`src/rtl/otp_zeroize_seq.sv`:
```
// otp_zeroize_seq
// Multi-block OTP zeroization engine for fuse_ctrl (OCP-lock). It zeroizes
// a contiguous run of scrambled-block-sized regions and reads each block
// back. It popcounts the block against a valid bound and a fatal bound, and
// it re-zeroizes marginal blocks up to MaxRetries extra times. At most one
// macro command is outstanding at any time.
//
// Ports:
//   clk_i, rst_i            clock, synchronous active-high reset
//   start_i                 start pulse (sampled only in IDLE)
//   base_addr_i             native-word address of block 0
//   num_blocks_i            number of blocks to zeroize
//   busy_o                  high in every state except IDLE
//   done_o                  one-cycle completion pulse (success or error)
//   err_o                   otp_err_e code of the last run
//   fatal_o                 sticky fatal flag, cleared only by reset
//   marginal_cnt_o          blocks accepted as marginal (saturating)
//   fail_addr_o             block address that caused the error
//   otp_req_o/otp_zeroize_o/otp_addr_o   macro command (held until grant)
//   otp_gnt_i               command accepted
//   otp_rvalid_i/otp_rdata_i/otp_err_i   macro response
module otp_zeroize_seq #(
  parameter int OtpWidth   = 16,
  parameter int BeatWidth  = 32,
  parameter int BlockWidth = 64,
  parameter int AddrWidth  = 13,
  parameter int CntWidth   = 8,
  parameter int ValidBound = BlockWidth - 8,
  parameter int FatalBound = (BlockWidth / 4) * 3,
  parameter int MaxRetries = 2
) (
  input  logic                 clk_i,
  input  logic                 rst_i,
  input  logic                 start_i,
  input  logic [AddrWidth-1:0] base_addr_i,
  input  logic [CntWidth-1:0]  num_blocks_i,
  output logic                 busy_o,
  output logic                 done_o,
  output logic [2:0]           err_o,
  output logic                 fatal_o,
  output logic [CntWidth-1:0]  marginal_cnt_o,
  output logic [AddrWidth-1:0] fail_addr_o,
  output logic                 otp_req_o,
  output logic                 otp_zeroize_o,
  output logic [AddrWidth-1:0] otp_addr_o,
  input  logic                 otp_gnt_i,
  input  logic                 otp_rvalid_i,
  input  logic [BeatWidth-1:0] otp_rdata_i,
  input  logic [2:0]           otp_err_i
);

  localparam int Wpb      = BlockWidth / OtpWidth;
  localparam int Bpb      = BlockWidth / BeatWidth;
  localparam int AccW     = $clog2(BlockWidth + 1);
  localparam int BeatIdxW = (Bpb > 1) ? $clog2(Bpb) : 1;
  localparam int RetryW   = (MaxRetries > 0) ? $clog2(MaxRetries + 1) : 1;
  localparam int ChkW     = AddrWidth + CntWidth + 1;

  localparam logic [AddrWidth-1:0] WpbA     = AddrWidth'(Wpb);
  localparam logic [AddrWidth-1:0] BeatStep = AddrWidth'(BeatWidth / OtpWidth);
  localparam logic [AccW-1:0]      ValidB   = AccW'(ValidBound);
  localparam logic [AccW-1:0]      FatalB   = AccW'(FatalBound);
  localparam logic [BeatIdxW-1:0]  BeatLast = BeatIdxW'(Bpb - 1);
  localparam logic [RetryW-1:0]    MaxR     = RetryW'(MaxRetries);
  localparam logic [ChkW-1:0]      AddrLim  = ChkW'(1) << AddrWidth;

  localparam logic [2:0] NoError        = 3'd0;
  localparam logic [2:0] MacroError     = 3'd1;
  localparam logic [2:0] MacroEccCorr   = 3'd2;
  localparam logic [2:0] MacroEccUncorr = 3'd3;
  localparam logic [2:0] AccessError    = 3'd5;
  localparam logic [2:0] CheckFailError = 3'd6;

  localparam logic [2:0] S_IDLE  = 3'd0;
  localparam logic [2:0] S_ZREQ  = 3'd1;
  localparam logic [2:0] S_ZWAIT = 3'd2;
  localparam logic [2:0] S_RREQ  = 3'd3;
  localparam logic [2:0] S_RWAIT = 3'd4;
  localparam logic [2:0] S_CHECK = 3'd5;
  localparam logic [2:0] S_DONE  = 3'd6;
  localparam logic [2:0] S_ERR   = 3'd7;

  function automatic logic [AccW-1:0] popcnt(input logic [BeatWidth-1:0] d);
    logic [AccW-1:0] c;
    c = '0;
    for (int i = 0; i < BeatWidth; i++) c = c + AccW'(d[i]);
    return c;
  endfunction

  // Control state (reset)
  logic [2:0]           state_q, state_d;
  logic                 req_q, req_d;
  logic                 zero_q, zero_d;
  logic [AddrWidth-1:0] addr_q, addr_d;
  logic                 done_q, done_d;
  logic [2:0]           err_q, err_d;
  logic                 fatal_q, fatal_d;
  logic [CntWidth-1:0]  mcnt_q, mcnt_d;
  logic [AddrWidth-1:0] fail_q, fail_d;
  logic [RetryW-1:0]    retry_q, retry_d;
  // Run bookkeeping (always initialised on start, so not reset)
  logic [CntWidth-1:0]  blk_q, blk_d;
  logic [CntWidth-1:0]  num_q, num_d;
  logic [AddrWidth-1:0] blk_addr_q, blk_addr_d;
  logic [BeatIdxW-1:0]  beat_q, beat_d;
  logic [AccW-1:0]      acc_q, acc_d;

  logic [ChkW-1:0]      end_addr;
  logic                 pass;

  // Range check is done wide enough that base + num*WPB cannot wrap.
  assign end_addr = ChkW'(base_addr_i) + ChkW'(num_blocks_i) * ChkW'(Wpb);

  always_comb begin
    state_d    = state_q;
    req_d      = req_q;
    zero_d     = zero_q;
    addr_d     = addr_q;
    done_d     = 1'b0;
    err_d      = err_q;
    fatal_d    = fatal_q;
    mcnt_d     = mcnt_q;
    fail_d     = fail_q;
    retry_d    = retry_q;
    blk_d      = blk_q;
    num_d      = num_q;
    blk_addr_d = blk_addr_q;
    beat_d     = beat_q;
    acc_d      = acc_q;
    pass       = 1'b0;

    unique case (state_q)
      S_IDLE: begin
        if (start_i) begin
          mcnt_d     = '0;
          err_d      = NoError;
          fail_d     = '0;
          blk_d      = '0;
          retry_d    = '0;
          beat_d     = '0;
          acc_d      = '0;
          num_d      = num_blocks_i;
          blk_addr_d = base_addr_i;
          if (num_blocks_i == '0 || end_addr > AddrLim) begin
            err_d   = AccessError;
            fail_d  = base_addr_i;
            done_d  = 1'b1;
            state_d = S_ERR;
          end else begin
            req_d   = 1'b1;
            zero_d  = 1'b1;
            addr_d  = base_addr_i;
            state_d = S_ZREQ;
          end
        end
      end
      S_ZREQ, S_RREQ: begin
        if (otp_gnt_i) begin
          req_d   = 1'b0;
          state_d = (state_q == S_ZREQ) ? S_ZWAIT : S_RWAIT;
        end
      end
      S_ZWAIT: begin
        if (otp_rvalid_i) begin
          if (otp_err_i == NoError) begin
            beat_d  = '0;
            req_d   = 1'b1;
            zero_d  = 1'b0;
            addr_d  = blk_addr_q;
            state_d = S_RREQ;
          end else begin
            err_d   = MacroError;
            fail_d  = blk_addr_q;
            done_d  = 1'b1;
            state_d = S_ERR;
          end
        end
      end
      S_RWAIT: begin
        if (otp_rvalid_i) begin
          // ECC status is meaningless on zeroized words; only hard errors abort.
          if (otp_err_i == NoError || otp_err_i == MacroEccCorr ||
              otp_err_i == MacroEccUncorr) begin
            acc_d = acc_q + popcnt(otp_rdata_i);
            if (beat_q != BeatLast) begin
              beat_d  = beat_q + BeatIdxW'(1);
              req_d   = 1'b1;
              addr_d  = addr_q + BeatStep;
              state_d = S_RREQ;
            end else begin
              state_d = S_CHECK;
            end
          end else begin
            err_d   = MacroError;
            fail_d  = blk_addr_q;
            done_d  = 1'b1;
            state_d = S_ERR;
          end
        end
      end
      S_CHECK: begin
        // Accumulator restarts for every attempt, retried or not.
        acc_d = '0;
        if (acc_q >= ValidB) begin
          pass = 1'b1;
        end else if (acc_q < FatalB) begin
          err_d   = CheckFailError;
          fatal_d = 1'b1;
          fail_d  = blk_addr_q;
          done_d  = 1'b1;
          state_d = S_ERR;
        end else if (retry_q < MaxR) begin
          retry_d = retry_q + RetryW'(1);
          req_d   = 1'b1;
          zero_d  = 1'b1;
          addr_d  = blk_addr_q;
          state_d = S_ZREQ;
        end else begin
          pass = 1'b1;
          if (mcnt_q != {CntWidth{1'b1}}) mcnt_d = mcnt_q + CntWidth'(1);
        end
        if (pass) begin
          retry_d = '0;
          if (blk_q == num_q - CntWidth'(1)) begin
            done_d  = 1'b1;
            state_d = S_DONE;
          end else begin
            blk_d      = blk_q + CntWidth'(1);
            blk_addr_d = blk_addr_q + WpbA;
            req_d      = 1'b1;
            zero_d     = 1'b1;
            addr_d     = blk_addr_q + WpbA;
            state_d    = S_ZREQ;
          end
        end
      end
      default: begin  // S_DONE, S_ERR: done_o is high this cycle
        state_d = S_IDLE;
      end
    endcase
  end

  // Control registers
  always_ff @(posedge clk_i) begin
    if (rst_i) begin
      state_q <= S_IDLE;
      req_q   <= 1'b0;
      zero_q  <= 1'b0;
      addr_q  <= '0;
      done_q  <= 1'b0;
      err_q   <= NoError;
      fatal_q <= 1'b0;
      mcnt_q  <= '0;
      fail_q  <= '0;
      retry_q <= '0;
    end else begin
      state_q <= state_d;
      req_q   <= req_d;
      zero_q  <= zero_d;
      addr_q  <= addr_d;
      done_q  <= done_d;
      err_q   <= err_d;
      fatal_q <= fatal_d;
      mcnt_q  <= mcnt_d;
      fail_q  <= fail_d;
      retry_q <= retry_d;
    end
  end

  // Run bookkeeping registers
  always_ff @(posedge clk_i) begin
    blk_q      <= blk_d;
    num_q      <= num_d;
    blk_addr_q <= blk_addr_d;
    beat_q     <= beat_d;
    acc_q      <= acc_d;
  end

  assign busy_o         = (state_q != S_IDLE);
  assign done_o         = done_q;
  assign err_o          = err_q;
  assign fatal_o        = fatal_q;
  assign marginal_cnt_o = mcnt_q;
  assign fail_addr_o    = fail_q;
  assign otp_req_o      = req_q;
  assign otp_zeroize_o  = zero_q;
  assign otp_addr_o     = addr_q;

endmodule

```
`config.mk`:
```
export PLATFORM = ihp-sg13g2
export DESIGN_NAME = otp_zeroize_seq
export DESIGN_NICKNAME = d
export VERILOG_FILES = /design/src/rtl/otp_zeroize_seq.sv
export SDC_FILE = /design/constraint.sdc
export NUM_CORES = 1
export LEC_CHECK = 0
export ABC_CLOCK_PERIOD_IN_PS = 2600
export BUFFER_PORTS_ARGS = -buffer_cell sg13g2_buf_2
export CAP_MARGIN = 5
export CORE_AREA = 18 18 179 182
export CTS_BUF_LIST = sg13g2_buf_16
export DETAILED_ROUTE_END_ITERATION = 10
export DIE_AREA = 0 0 197 200
export PLACE_DENSITY_LB_ADDON = 0.3
export SLEW_MARGIN = 20
export SYNTH_ARGS = -nofsm -noshare
export SYNTH_HDL_FRONTEND = slang
export SYNTH_SLANG_ARGS = --single-unit
```
`constraint.sdc`:
```
create_clock -name clk_i -period 2.6 [get_ports clk_i]
set_input_delay 0.13 -clock clk_i [delete_from_list [all_inputs] [get_ports clk_i]]
set_output_delay 0.13 -clock clk_i [all_outputs]
set_load 0.01 [all_outputs]
```
### Word level (Yosys, flattened, before mapping)

Cells that the tools add are included.

| cells by class | value |
|---|---|
| add/subtract/negate cells | 40 |
| reductions and logical operators | 26 |
| bitwise gates (word level) | 1 |
| eq/ne operators | 30 |
| $lt $le $gt $ge | 4 |
| muxes and demuxes | 111 |

Operators by type and width:

| cell | number |
|---|---|
| $mux 13 | 23 |
| $add 7x1->7 | 25 |
| $pmux 13 s4 | 2 |
| $mux 3 | 22 |
| $mux 8 | 7 |
| $mux 1 | 38 |
| $ne 2x2->1 const B | 17 |
| $pmux 8 s2 | 2 |
| $pmux 13 s2 | 1 |
| $mux 7 | 3 |
| $pmux 7 s3 | 1 |
| $reduce_and 6->1 | 3 |
| $add 8x1->8 const B | 2 |
| $reduce_and 8->1 | 2 |
| $pmux 3 s5 | 1 |
| $add 13x10->14 | 1 |
| $gt 14x14->1 const B | 1 |
| $add 13x2->13 const B | 1 |
| $add 13x3->13 const B | 1 |
| $eq 3x2->1 const B | 4 |
| $pmux 3 s4 | 1 |
| $reduce_bool 3->1 | 4 |
| $mux 2 | 5 |
| $reduce_and 5->1 | 2 |
| other kinds (35) | 43 |

| word-level totals | value |
|---|---|
| input bits | 61 |
| word-level logic and storage cells | 227 |
| output and inout bits | 42 |
| bits in registers | 83 |

### Longest topological paths before layout

Gate-level depths: netlist (run 1).

| depth | value |
|---|---|
| word-level depth | 35 |
| mapped depth | 22 |
| gate-level depth less buffers | 15 |

### Worst setup path before layout (run 1)

Ideal clock, no wire load.

| path | value |
|---|---|
| kind | in2reg |
| start | in otp_rdata_i[25] |
| end | reg acc_q[6] |
| stages | 17 |
| library setup time | 0.127 ns |
| path slack | 0.189 ns |
| arrival | 2.283 ns |
| path through | xnor2_1 xnor2_1 xnor2_1 xor2_1 buf_8 buf_16 nor3_2 mux2_1 nor4_2 nand4_1 nand3_1 a21o_2 a21o_2 o21ai_1 a221oi_1 a21o_1 nand3_1 |

| between the ends | value |
|---|---|
| cells in the longest elaborated chain, start to end | 11 |

Ends and longest elaborated chain:

| item | RTL line | RTL |
|---|---|---|
| from (decl) | 48 | `input logic [BeatWidth-1:0] otp_rdata_i,` |
| $add 7x1->7 (7 in a row) | 86 | `for (int i = 0; i < BeatWidth; i++) c = c + AccW'(d[i]);` |
| $add 7x7->7 | 184 | `acc_d = acc_q + popcnt(otp_rdata_i);` |
| $mux 7 | 182 | `if (otp_err_i == NoError \|\| otp_err_i == MacroEccCorr \|\|` |
| $mux 7 | 180 | `if (otp_rvalid_i) begin` |
| $pmux 7 s3 | 132 | `unique case (state_q)` |
| to (signal assigned) | 276 | `acc_q <= acc_d;` |
| to (decl) | 106 | `logic [AccW-1:0] acc_q, acc_d;` |

No other way between the ends. The select of a mux whose other input is x is not followed.
A chain may end at the register's enable or synchronous reset.

### Final worst setup path (run 1)

| path | value |
|---|---|
| start | reg acc_q[0] |
| end | reg acc_q[5] |

| between the ends | value |
|---|---|
| cells in the longest elaborated chain, start to end | 4 |

Ends and longest elaborated chain:

| item | RTL line |
|---|---|
| $add 7x7->7 | 184 |
| $mux 7 | 182 |
| $mux 7 | 180 |
| $pmux 7 s3 | 132 |

No other way between the ends. The select of a mux whose other input is x is not followed.

==> results of run 1 <==
-- flip-flops by register name (all words and copies together), names as in the netlist, 2 cells and up --
register / cells
err_o: 3
blk_q: 8
num_q: 8
blk_addr_q: 13
retry_q: 2
otp_addr_o: 13
marginal_cnt_o: 8
state_q: 3
fail_addr_o: 13
acc_q: 7
-- worst max path at each step --
stage / start / to / slack, ns
CTS: acc_q[0] / acc_q[5] / 0.002
global route: acc_q[0] / acc_q[5] / -0.18
detailed placement: otp_rdata_i[13] / acc_q[6] / -0.13
global placement: otp_rdata_i[7] / acc_q[6] / -0.04
floorplan: otp_rdata_i[25] / acc_q[6] / 0.19
finish: acc_q[0] / acc_q[5] / 0.08
-- layer usage --
layer   share of wire (%)  GRT usage [%]  routed length (um)  up-vias
Metal1                  -              -                   -     4191
Metal5              0.036              0                  11        -
Metal4                4.3         0.0575                1300        4
Metal2                 48           24.1               14600     3655
Metal3                 47           17.5               14300      244
-- timing repair --
item | in CTS | in global routing
setup buffers | 2 | 8
gates resized for setup | 2 | 13
pin swaps | 4 | 15
setup endpoints to repair | 2 | 5
-- power by group --
group	switching (mW)	internal (mW)	total [mW]
registers	0.286	2.34	2.62
clock network	0.451	0.958	1.41
logic	2.36	1.71	4.07
-- area by class of cell --
| class | count | share of cell area, % |
|---|---|---|
| Clock buffer | 17 | 4.75 |
| Clock inverter | 13 | 0.436 |
| Inverter | 45 | 1.51 |
| Multi-Input combinational cell | 868 | 54.3 |
| Sequential cell | 83 | 25.1 |
| Tie cell | 83 | 3.71 |
| Timing Repair Buffer | 189 | 10.2 |
-- worst max-delay path, delay by kind of cell, from the launching register on --
| family | cells | cell delay (ns) |
|---|---|---|
| buf+inv | 5 | 0.54 |
| simple gates | 6 | 0.68 |
| mux | 1 | 0.10 |
| xor+xnor | 1 | 0.13 |
| compound gates | 7 | 0.76 |
| flops | 1 | 0.20 |
-- cells in the mapped netlist --
library cell	number
a21o_1	19
a21o_2	2
a21oi_1	67
a21oi_2	3
a221oi_1	33
a22oi_1	40
and2_1	31
and3_1	11
buf_1	81
buf_16	1
buf_2	6
buf_4	6
buf_8	8
dfrbpq_1	83
inv_1	45
mux2_1	16
mux2_2	5
nand2_1	101
nand2_2	2
nand2b_1	15
nand3_1	31
nand3b_1	7
nand4_1	13
nor2_1	118
nor2_2	3
nor2b_1	11
nor3_1	71
nor3_2	1
nor4_1	27
nor4_2	1
o21ai_1	116
or2_1	17
or2_2	1
or3_1	8
or4_1	3
or4_2	1
tiehi	1
xnor2_1	68
xor2_1	26
-- per-stage QoR --
step	setup TNS [ns]	std cells	hold slack [ns]
4_1_cts	0	1290	0.0784
3_3_place_gp	-0.0931	1258	0.286
6_report	0	1298	0.101
5_1_grt	-0.515	1298	0.0903
2_1_floorplan	0	1181	0.238
3_5_place_dp	-0.259	1258	0.291
-- cell families after synthesis --
| family | Yosys count |
|---|---|
| compound gates | 280 |
| xor+xnor | 94 |
| buf+inv | 147 |
| flops | 83 |
| mux | 21 |
| other cells | 1 |
| simple gates | 473 |
-- placed cells by master (no fill, tap or decap), drive strengths merged --
| cell type | Yosys | layout |
|---|---|---|
| nand3b | 7 | 7 |
| mux2 | 21 | 21 |
| and2 | 31 | 31 |
| and3 | 11 | 11 |
| or4 | 4 | 4 |
| a21o | 21 | 21 |
| dfrbpq | 83 | 83 |
| a21oi | 70 | 70 |
| nand2b | 15 | 15 |
| nand2 | 103 | 103 |
| inv | 45 | 58 |
| nor4 | 28 | 28 |
| nor3 | 72 | 72 |
| a221oi | 33 | 33 |
| or3 | 8 | 8 |
| buf | 102 | 206 |
| nand4 | 13 | 13 |
| or2 | 18 | 18 |
| tiehi | 1 | 83 |
| a22oi | 40 | 40 |
| o21ai | 116 | 116 |
| xor2 | 26 | 26 |
| nor2b | 11 | 11 |
| nor2 | 121 | 121 |
| xnor2 | 68 | 68 |
| nand3 | 31 | 31 |
==> results.cfg, run 1 <==
[clocking]
holdBufCountCts = 0
clock-root-buffer = buf_16
clk_latency_ns = 0.22
clock-sinks = 83
cts_tree = built
cts.path.max_buffers = 2
cts-buffers-inserted = 17
clkTransAtPathRegs_ns = 0.03
cts_max_level = 4

[sta]
drv_slew = 0
fin_worst_skew_ns = 0.0120
hold_viol = 0
fin_crit_ns = 2.52
slew-limit-headroom_pct = 83.5
worstMarginPinSlew_ns = 0.415
post-route-period-util_pct = 97.1
drv_fanout = 1
rsz0062_at_grt = true
fin_ws_ns = 0.0765
fmax_mhz = 396
setup_violations = 0

[cells_and_area]
stdcell_area_um2 = 16200
fillerInstances = 1441
multi_input_area_um2 = 8820
seqCellArea_um2 = 4070
layout-drive-gt1-share_pct = 12.6
fin_nets = 1348
postLayoutCoreUtil_pct = 62.3
antenna_cells = 0
syn_to_final_growth_pct = 15.6

[global_route]
overflow = 0
antenna_found_initial = 0
grt_max_degree = 17
grt_util_all_layers_pct = 10.2
first_global_vias = 7987
grt_pass1_wl_mm = 48.3

[synthesis]
synth.avg_cell_area_um2 = 12.8
synth_area_um2 = 14000
yosysSeqAreaShare_pct = 29.0
ys_types = 39
synth_comb_area_leader = simple AND/OR/NAND/NOR gates
synth-simple-area-share_pct = 29.3
synth_area_leader_cell = dfrbpq_1
synth-seq-cells = 83
synth_xor_area_share_pct = 9.72
yosys_warnings = 1
muxShareOfSynthArea_pct = 2.78
yosys.area.top_type_share_pct = 29.0
synth_compound_area_share_pct = 20.6
syn_inst = 1099
ys_top_cells_by_area = dfrbpq_1 (29%), o21ai_1 (7.5%), xnor2_1 (7.0%)

[drt]
drcViolationCount = 0
wl_mm = 30.2
dr.pass1.iters = 5
vias = 8094
drtAntennaViolNets = 0
post_drt_wl_per_cell_um = 23.3
drt_iter0_drc = 533
viasPerCell = 6.24

[hold_path]
hp-class = primary input to register
worstHoldEndpoint = marginal_cnt_o[3]
hp-start = rst_i
min_path_cells = 2

[floorplanning]
die_y_um = 200
start_util_pct = 53.9
rows = 43
die_area_um2 = 39400
coreArea_um2 = 26100
taps = 0
die_w_um = 197
io_pins = 103

[setup_path]
r2r_cells = 20
critPathKind = register to register
cp_data_required_time_ns = 2.70
path_cells = nand2b_1 -> a21oi_2 -> or3_1 -> and2_2 -> xor2_1 -> buf_8 -> buf_8 -> a21o_1 -> buf_1 -> nor3_1 -> a21o_1 -> nor2_1 -> a221oi_1 -> buf_2 -> nand4_1 -> a21oi_1 -> a221oi_1 -> buf_2 -> o21ai_1 -> mux2_1
crit_path_end_kind = register
slowest_stage = dfrbpq_2
startpoint_type = register
worstReg2RegStart = acc_q[0]
cp.arrival_ns = 2.62
reg2reg_slack_ns = 0.08
r2r-end = acc_q[5]
max_stage_delay_ns = 0.20
path_max_fanout = 7

[power_and_ir_drop]
finalPower_mw = 8.10
ir_drop_mv = 9.53
power.leakage_nw = 697
p_per_area_nw_per_um2 = 499

[placed_design]
gp_congestion = 0.551
dpl_cell_area_um2 = 15200
pre_cts_ws_ns = -0.128
numPortBuffers = 102
hpwl_mm = 23.9

[run_status]
violations = fanout limit
outcome = finished, violations left

[run]
max-cap-violations = 0
(Power assumes the default switching activity.)
==> run 2: changes to the inputs <==
- ABC_CLOCK_PERIOD_IN_PS: 2600 -> 2370
- CORE_AREA: 18 18 179 182 -> 18 18 171 174
- DIE_AREA: 0 0 197 200 -> 0 0 189 192
- clock period: 2.6 -> 2.37 ns (I/O delays scaled with it)
==> results.cfg, run 2 (synthesis results as in run 1) <==
[placed_design]
dp_cells = 1354
numPortBuffers = 102
gp_congestion = 0.543
hpwl_mm = 25.0
dpl_cell_area_um2 = 16000

[floorplanning]
coreArea_um2 = 23700
die_y_um = 192
die_area_um2 = 36300
rows = 41
die_w_um = 189
start_util_pct = 59.3
taps = 0
io_pins = 103

[sta]
fin_worst_skew_ns = 0.0118
setup_violations = 3
post-route-period-util_pct = 104
drv_slew = 0
fin_crit_ns = 2.46
holdWs_ns = 0.0810
slew-limit-headroom_pct = 85.6
fin_ws_ns = -0.0881
hold_viol = 0
drv_fanout = 1
worstMarginPinSlew_ns = 0.361
fmax_mhz = 407
rsz0062_at_grt = true

[setup_path]
path_common_cell = o21ai_1
startpoint_type = register
worstReg2RegStart = acc_q[0]
max_stage_delay_ns = 0.20
path_max_fanout = 8
critPathKind = register to register
cp_data_required_time_ns = 2.46
crit_start = acc_q[0]
slowest_stage = dfrbpq_2
cp.arrival_ns = 2.55
path_cells = or2_1 -> a21oi_2 -> o21ai_1 -> and2_2 -> xor2_1 -> buf_8 -> a21o_1 -> xnor2_1 -> xnor2_1 -> nand3_1 -> buf_1 -> o21ai_1 -> buf_2 -> nand2_2 -> buf_1 -> buf_2 -> nor4_2 -> o21ai_1 -> a21o_1 -> nand3_1
crit_path_end_kind = register

[clocking]
clk_latency_ns = 0.22
cts_max_level = 4
cts_tree = built
clock-sinks = 83
cts-buffers-inserted = 17
clock-root-buffer = buf_16
holdBufCountCts = 0
cts.path.max_buffers = 2
clkTransAtPathRegs_ns = 0.03

[power_and_ir_drop]
p_per_area_nw_per_um2 = 551
pwr-share-seq_pct = 30.1
finalPower_mw = 9.49
swShare_pct = 38.1
ir_drop_mv = 14.6
p_sw_mw = 3.61
p_int_mw = 5.88
p_clk_share_pct = 16.0
power.leakage_nw = 507
comb_power_share_pct = 53.8

[drt]
vias = 8469
wl_mm = 32.0
dr.pass1.iters = 5
viasPerCell = 6.05
post_drt_wl_per_cell_um = 22.9
drt_iter0_drc = 596
drtAntennaViolNets = 0
drcViolationCount = 0

[cells_and_area]
seqCellArea_um2 = 4070
postLayoutCoreUtil_pct = 72.8
multi_input_area_um2 = 8960
fin_cells = 1400
antenna_cells = 0
syn_to_final_growth_pct = 22.6
fin_nets = 1450
layout-drive-gt1-share_pct = 13.9
fillerInstances = 1125
stdcell_area_um2 = 17200
final_cell_mix = buf_1 (165), buf_2 (117), nor2_1 (116), o21ai_1 (116), nand2_1 (99)
layout_commonest_cell = buf_1

[global_route]
overflow = 0
grt_max_degree = 17
antenna_found_initial = 0
grt_pass1_wl_mm = 50.0
grt_util_all_layers_pct = 11.5
first_global_vias = 8318

[run]
max-cap-violations = 0

[run_status]
violations = fanout limit, setup timing
outcome = finished, violations left

[hold_path]
hp-class = primary input to register
hp-start = rst_i
run 2: cell count changes in the layout (fill, tap and decap cells not counted), moves of 3 or more:
| cell | change |
|---|---|
| buf_2 | +5 |
| nor4_2 | +9 |
| nor3_2 | +3 |
| and2_1 | -3 |
| buf_1 | +93 |
| nor4_1 | -9 |
| nor3_1 | -3 |
| and2_2 | +3 |
run 2: worst max-delay path, delay by kind of cell, from the launching register on:
family,cells,cell delay [ns]
AOI/OAI and AO/OA,6,0.62
and+or+nand+nor,6,0.61
buffers and inverters,5,0.50
xor gates and xnor gates,3,0.42
DFF,1,0.20
run 2: final timing paths:
check | to | slack [ns] | depth (start not counted)
setup / recovery | acc_q[4] | -0.09 | 20
hold / removal | marginal_cnt_o[2] | 0.08 | 2
setup reg to reg | acc_q[4] | -0.09 | 20
hold reg to reg | fatal_o | 0.30 | 2
run 2: area by class of cell:
cell class,instances,area share (%)
repair buffers,291,14.5
clock inverters,13,0.411
multi-input cells,868,52.1
flip-flops and latches,83,23.6
inverters,45,1.42
tie cells,83,3.50
clock buffers,17,4.48
run 2: metal layers:
| layer | vias to the layer above | global-route usage (%) | wire, um |
|---|---|---|---|
| Metal1 | 4407 | - | - |
| Metal2 | 3805 | 26.9 | 15500 |
| Metal5 | - | 0 | 4 |
| Metal4 | 2 | 0 | 1230 |
| Metal3 | 255 | 19.9 | 15300 |
run 2: repair_timing:
item                                    4_1_cts  5_1_grt
endpoints found under the setup margin        3       10
pin swaps                                     9       22
setup buffers                                 6       11
gates resized for setup                       9       30
run 2: metrics by stage:
stage / setup WS, ns / TNS, ns
floorplan: 0.00773 / 0
global placement: -0.110 / -0.325
detailed placement: -0.172 / -0.551
CTS: -0.0137 / -0.0267
global route: -0.294 / -1.02
finish: -0.0881 / -0.253
run 2: power groups by stage:
stage	combinational, mW	clock [mW]	sequential (mW)
CTS	4.77	1.53	2.85
detailed placement	4.64	0	2.86
global placement	4.55	0	2.85
finish	5.11	1.52	2.86
global route	5.64	1.58	2.90
floorplan	3.28	0	2.80
==> run 3: changes to the inputs <==
- CELL_PAD_IN_SITES_DETAIL_PLACEMENT: default -> 0
- CELL_PAD_IN_SITES_GLOBAL_PLACEMENT: default -> 1
- CORE_AREA: 18 18 171 174 -> 18 18 245 158
- DIE_AREA: 0 0 189 192 -> 0 0 263 176
- GPL_ROUTABILITY_DRIVEN: default -> 0
==> results.cfg, run 3 (synthesis results as in run 1) <==
[run_status]
outcome = finished, violations left
violations = fanout limit, setup timing

[drt]
metal4_length_um = 742
vias = 8392
route.metal3.wl_mm = 18.1
viasPerCell = 5.91
dr.pass1.iters = 5
drt_iter0_drc = 476
wl_mm = 34.7
drcViolationCount = 0
drtAntennaViolNets = 0
wl_metal2_mm = 15.8
post_drt_wl_per_cell_um = 24.4

[sta]
fin_crit_ns = 2.53
fmax_mhz = 395
drv_fanout = 1
fin_ws_ns = -0.162
fin_worst_skew_ns = 0.00785
tns_ns = -0.482
rsz0062_at_grt = true
slew-limit-headroom_pct = 80.9
drv_slew = 0
hold_viol = 0
worstMarginPinSlew_ns = 0.479
post-route-period-util_pct = 107
setup_violations = 4
holdWs_ns = 0.0867

[setup_path]
path_max_fanout = 5
max_stage_delay_ns = 0.21
path_buf_inv = 5
path_common_cell = buf_2
critPathTopFamily = simple AND/OR/NAND/NOR gates
critPathKind = register to register
slowest_stage = nor4_1
startpoint_type = register
crit_path_end_kind = register
path_cells = nand2b_1 -> a21oi_2 -> or3_1 -> and2_2 -> xnor2_1 -> buf_2 -> buf_2 -> nor4_1 -> nor4_1 -> nand4_1 -> buf_2 -> a21oi_2 -> a221oi_1 -> buf_2 -> nand4_1 -> a21oi_2 -> a221oi_1 -> buf_2 -> o21ai_1 -> mux2_1
cp.arrival_ns = 2.63
cp_data_required_time_ns = 2.47

[power_and_ir_drop]
finalPower_mw = 9.67
power.leakage_nw = 915
p_per_area_nw_per_um2 = 559
ir_drop_mv = 19.8

[global_route]
grt_max_degree = 17
grt_pass1_wl_mm = 55.2
grt_util_all_layers_pct = 9.94
overflow = 0
antenna_found_initial = 0
first_global_vias = 8818

[cells_and_area]
antenna_cells = 0
layout_commonest_cell = buf_1
fin_cells = 1420
layout-drive-gt1-share_pct = 13.7
syn_to_final_growth_pct = 23.1
final_cell_mix = buf_1 (175), buf_2 (127), nor2_1 (118)
fin_nets = 1470
fillerInstances = 1881

[placed_design]
pre_cts_ws_ns = -0.401
numPortBuffers = 102
hpwl_mm = 28.4
dp_cells = 1376

[clocking]
cts_tree = built
cts-buffers-inserted = 17
holdBufCountCts = 0
clk_latency_ns = 0.22
cts.path.max_buffers = 2
clock-root-buffer = buf_16
cts_max_level = 4
clkTransAtPathRegs_ns = 0.03
clock-sinks = 83

[floorplanning]
io_pins = 103
die_area_um2 = 46300
coreArea_um2 = 30800
die_w_um = 263
die_y_um = 176
rows = 36
taps = 0
start_util_pct = 45.5

[run]
max-cap-violations = 0

[hold_path]
hp-class = primary input to register
-- run 3: changes by cell type in the layout (fill, tap and decap cells not counted), sizes merged --
cell,previous run,this run
buf,308,328
-- run 3: repair_timing --
action,in CTS,in global routing
setup buffers,4,13
gates resized for setup,4,26
setup endpoints to repair,5,18
pin swaps,10,29
-- run 3: final timing paths --
check,cells past startpoint,slack (ns),to,start
worst max register to register,20,-0.16,acc_q[5],acc_q[0]
worst min-delay path,2,0.09,err_o[1],rst_i
worst min register to register,2,0.29,fatal_o,fatal_o
worst max-delay path,20,-0.16,acc_q[5],acc_q[0]
-- run 3: through the flow --
| stage | util (%) | cell area [um2] |
|---|---|---|
| finish | 56.1 | 17300 |
| global route | 56.1 | 17300 |
| CTS | 55.4 | 17100 |
| detailed placement | 52.5 | 16200 |
| global placement | 52.5 | 16200 |
| floorplan | - | 14600 |
-- run 3: where the power goes --
| group | internal (mW) | switching, mW |
|---|---|---|
| Clock | 1.05 | 0.508 |
| Sequential | 2.57 | 0.297 |
| Combinational | 2.28 | 2.97 |
| Total | 5.90 | 3.78 |
-- run 3: per-layer routing --
metal	part of all wire (%)	track usage, %
Metal3	52	19.1
Metal4	2.1	0.0943
Metal5	0.043	0
Metal2	46	20.6
-- run 3: worst register-to-register path, stage delays in order, from the launching register on --
cell      delay [ns]
dfrbpq_2        0.20
nand2b_1        0.08
a21oi_2         0.07
or3_1           0.16
and2_2          0.12
xnor2_1         0.10
buf_2           0.10
buf_2           0.10
nor4_1          0.21
nor4_1          0.11
nand4_1         0.07
buf_2           0.09
a21oi_2         0.06
a221oi_1        0.19
buf_2           0.15
nand4_1         0.17
a21oi_2         0.10
a221oi_1        0.05
buf_2           0.11
o21ai_1         0.09
mux2_1          0.11
-- run 3: layout make-up --
type | instances | area [um2] | area share [%]
sequential | 83 | 4070 | 23.5
timing repair buffer | 311 | 2650 | 15.3
tie | 83 | 602 | 3.48
clock buffer | 17 | 771 | 4.46
inverter | 45 | 245 | 1.42
multi-input combinational | 868 | 8890 | 51.4
clock inverter | 13 | 70.8 | 0.409
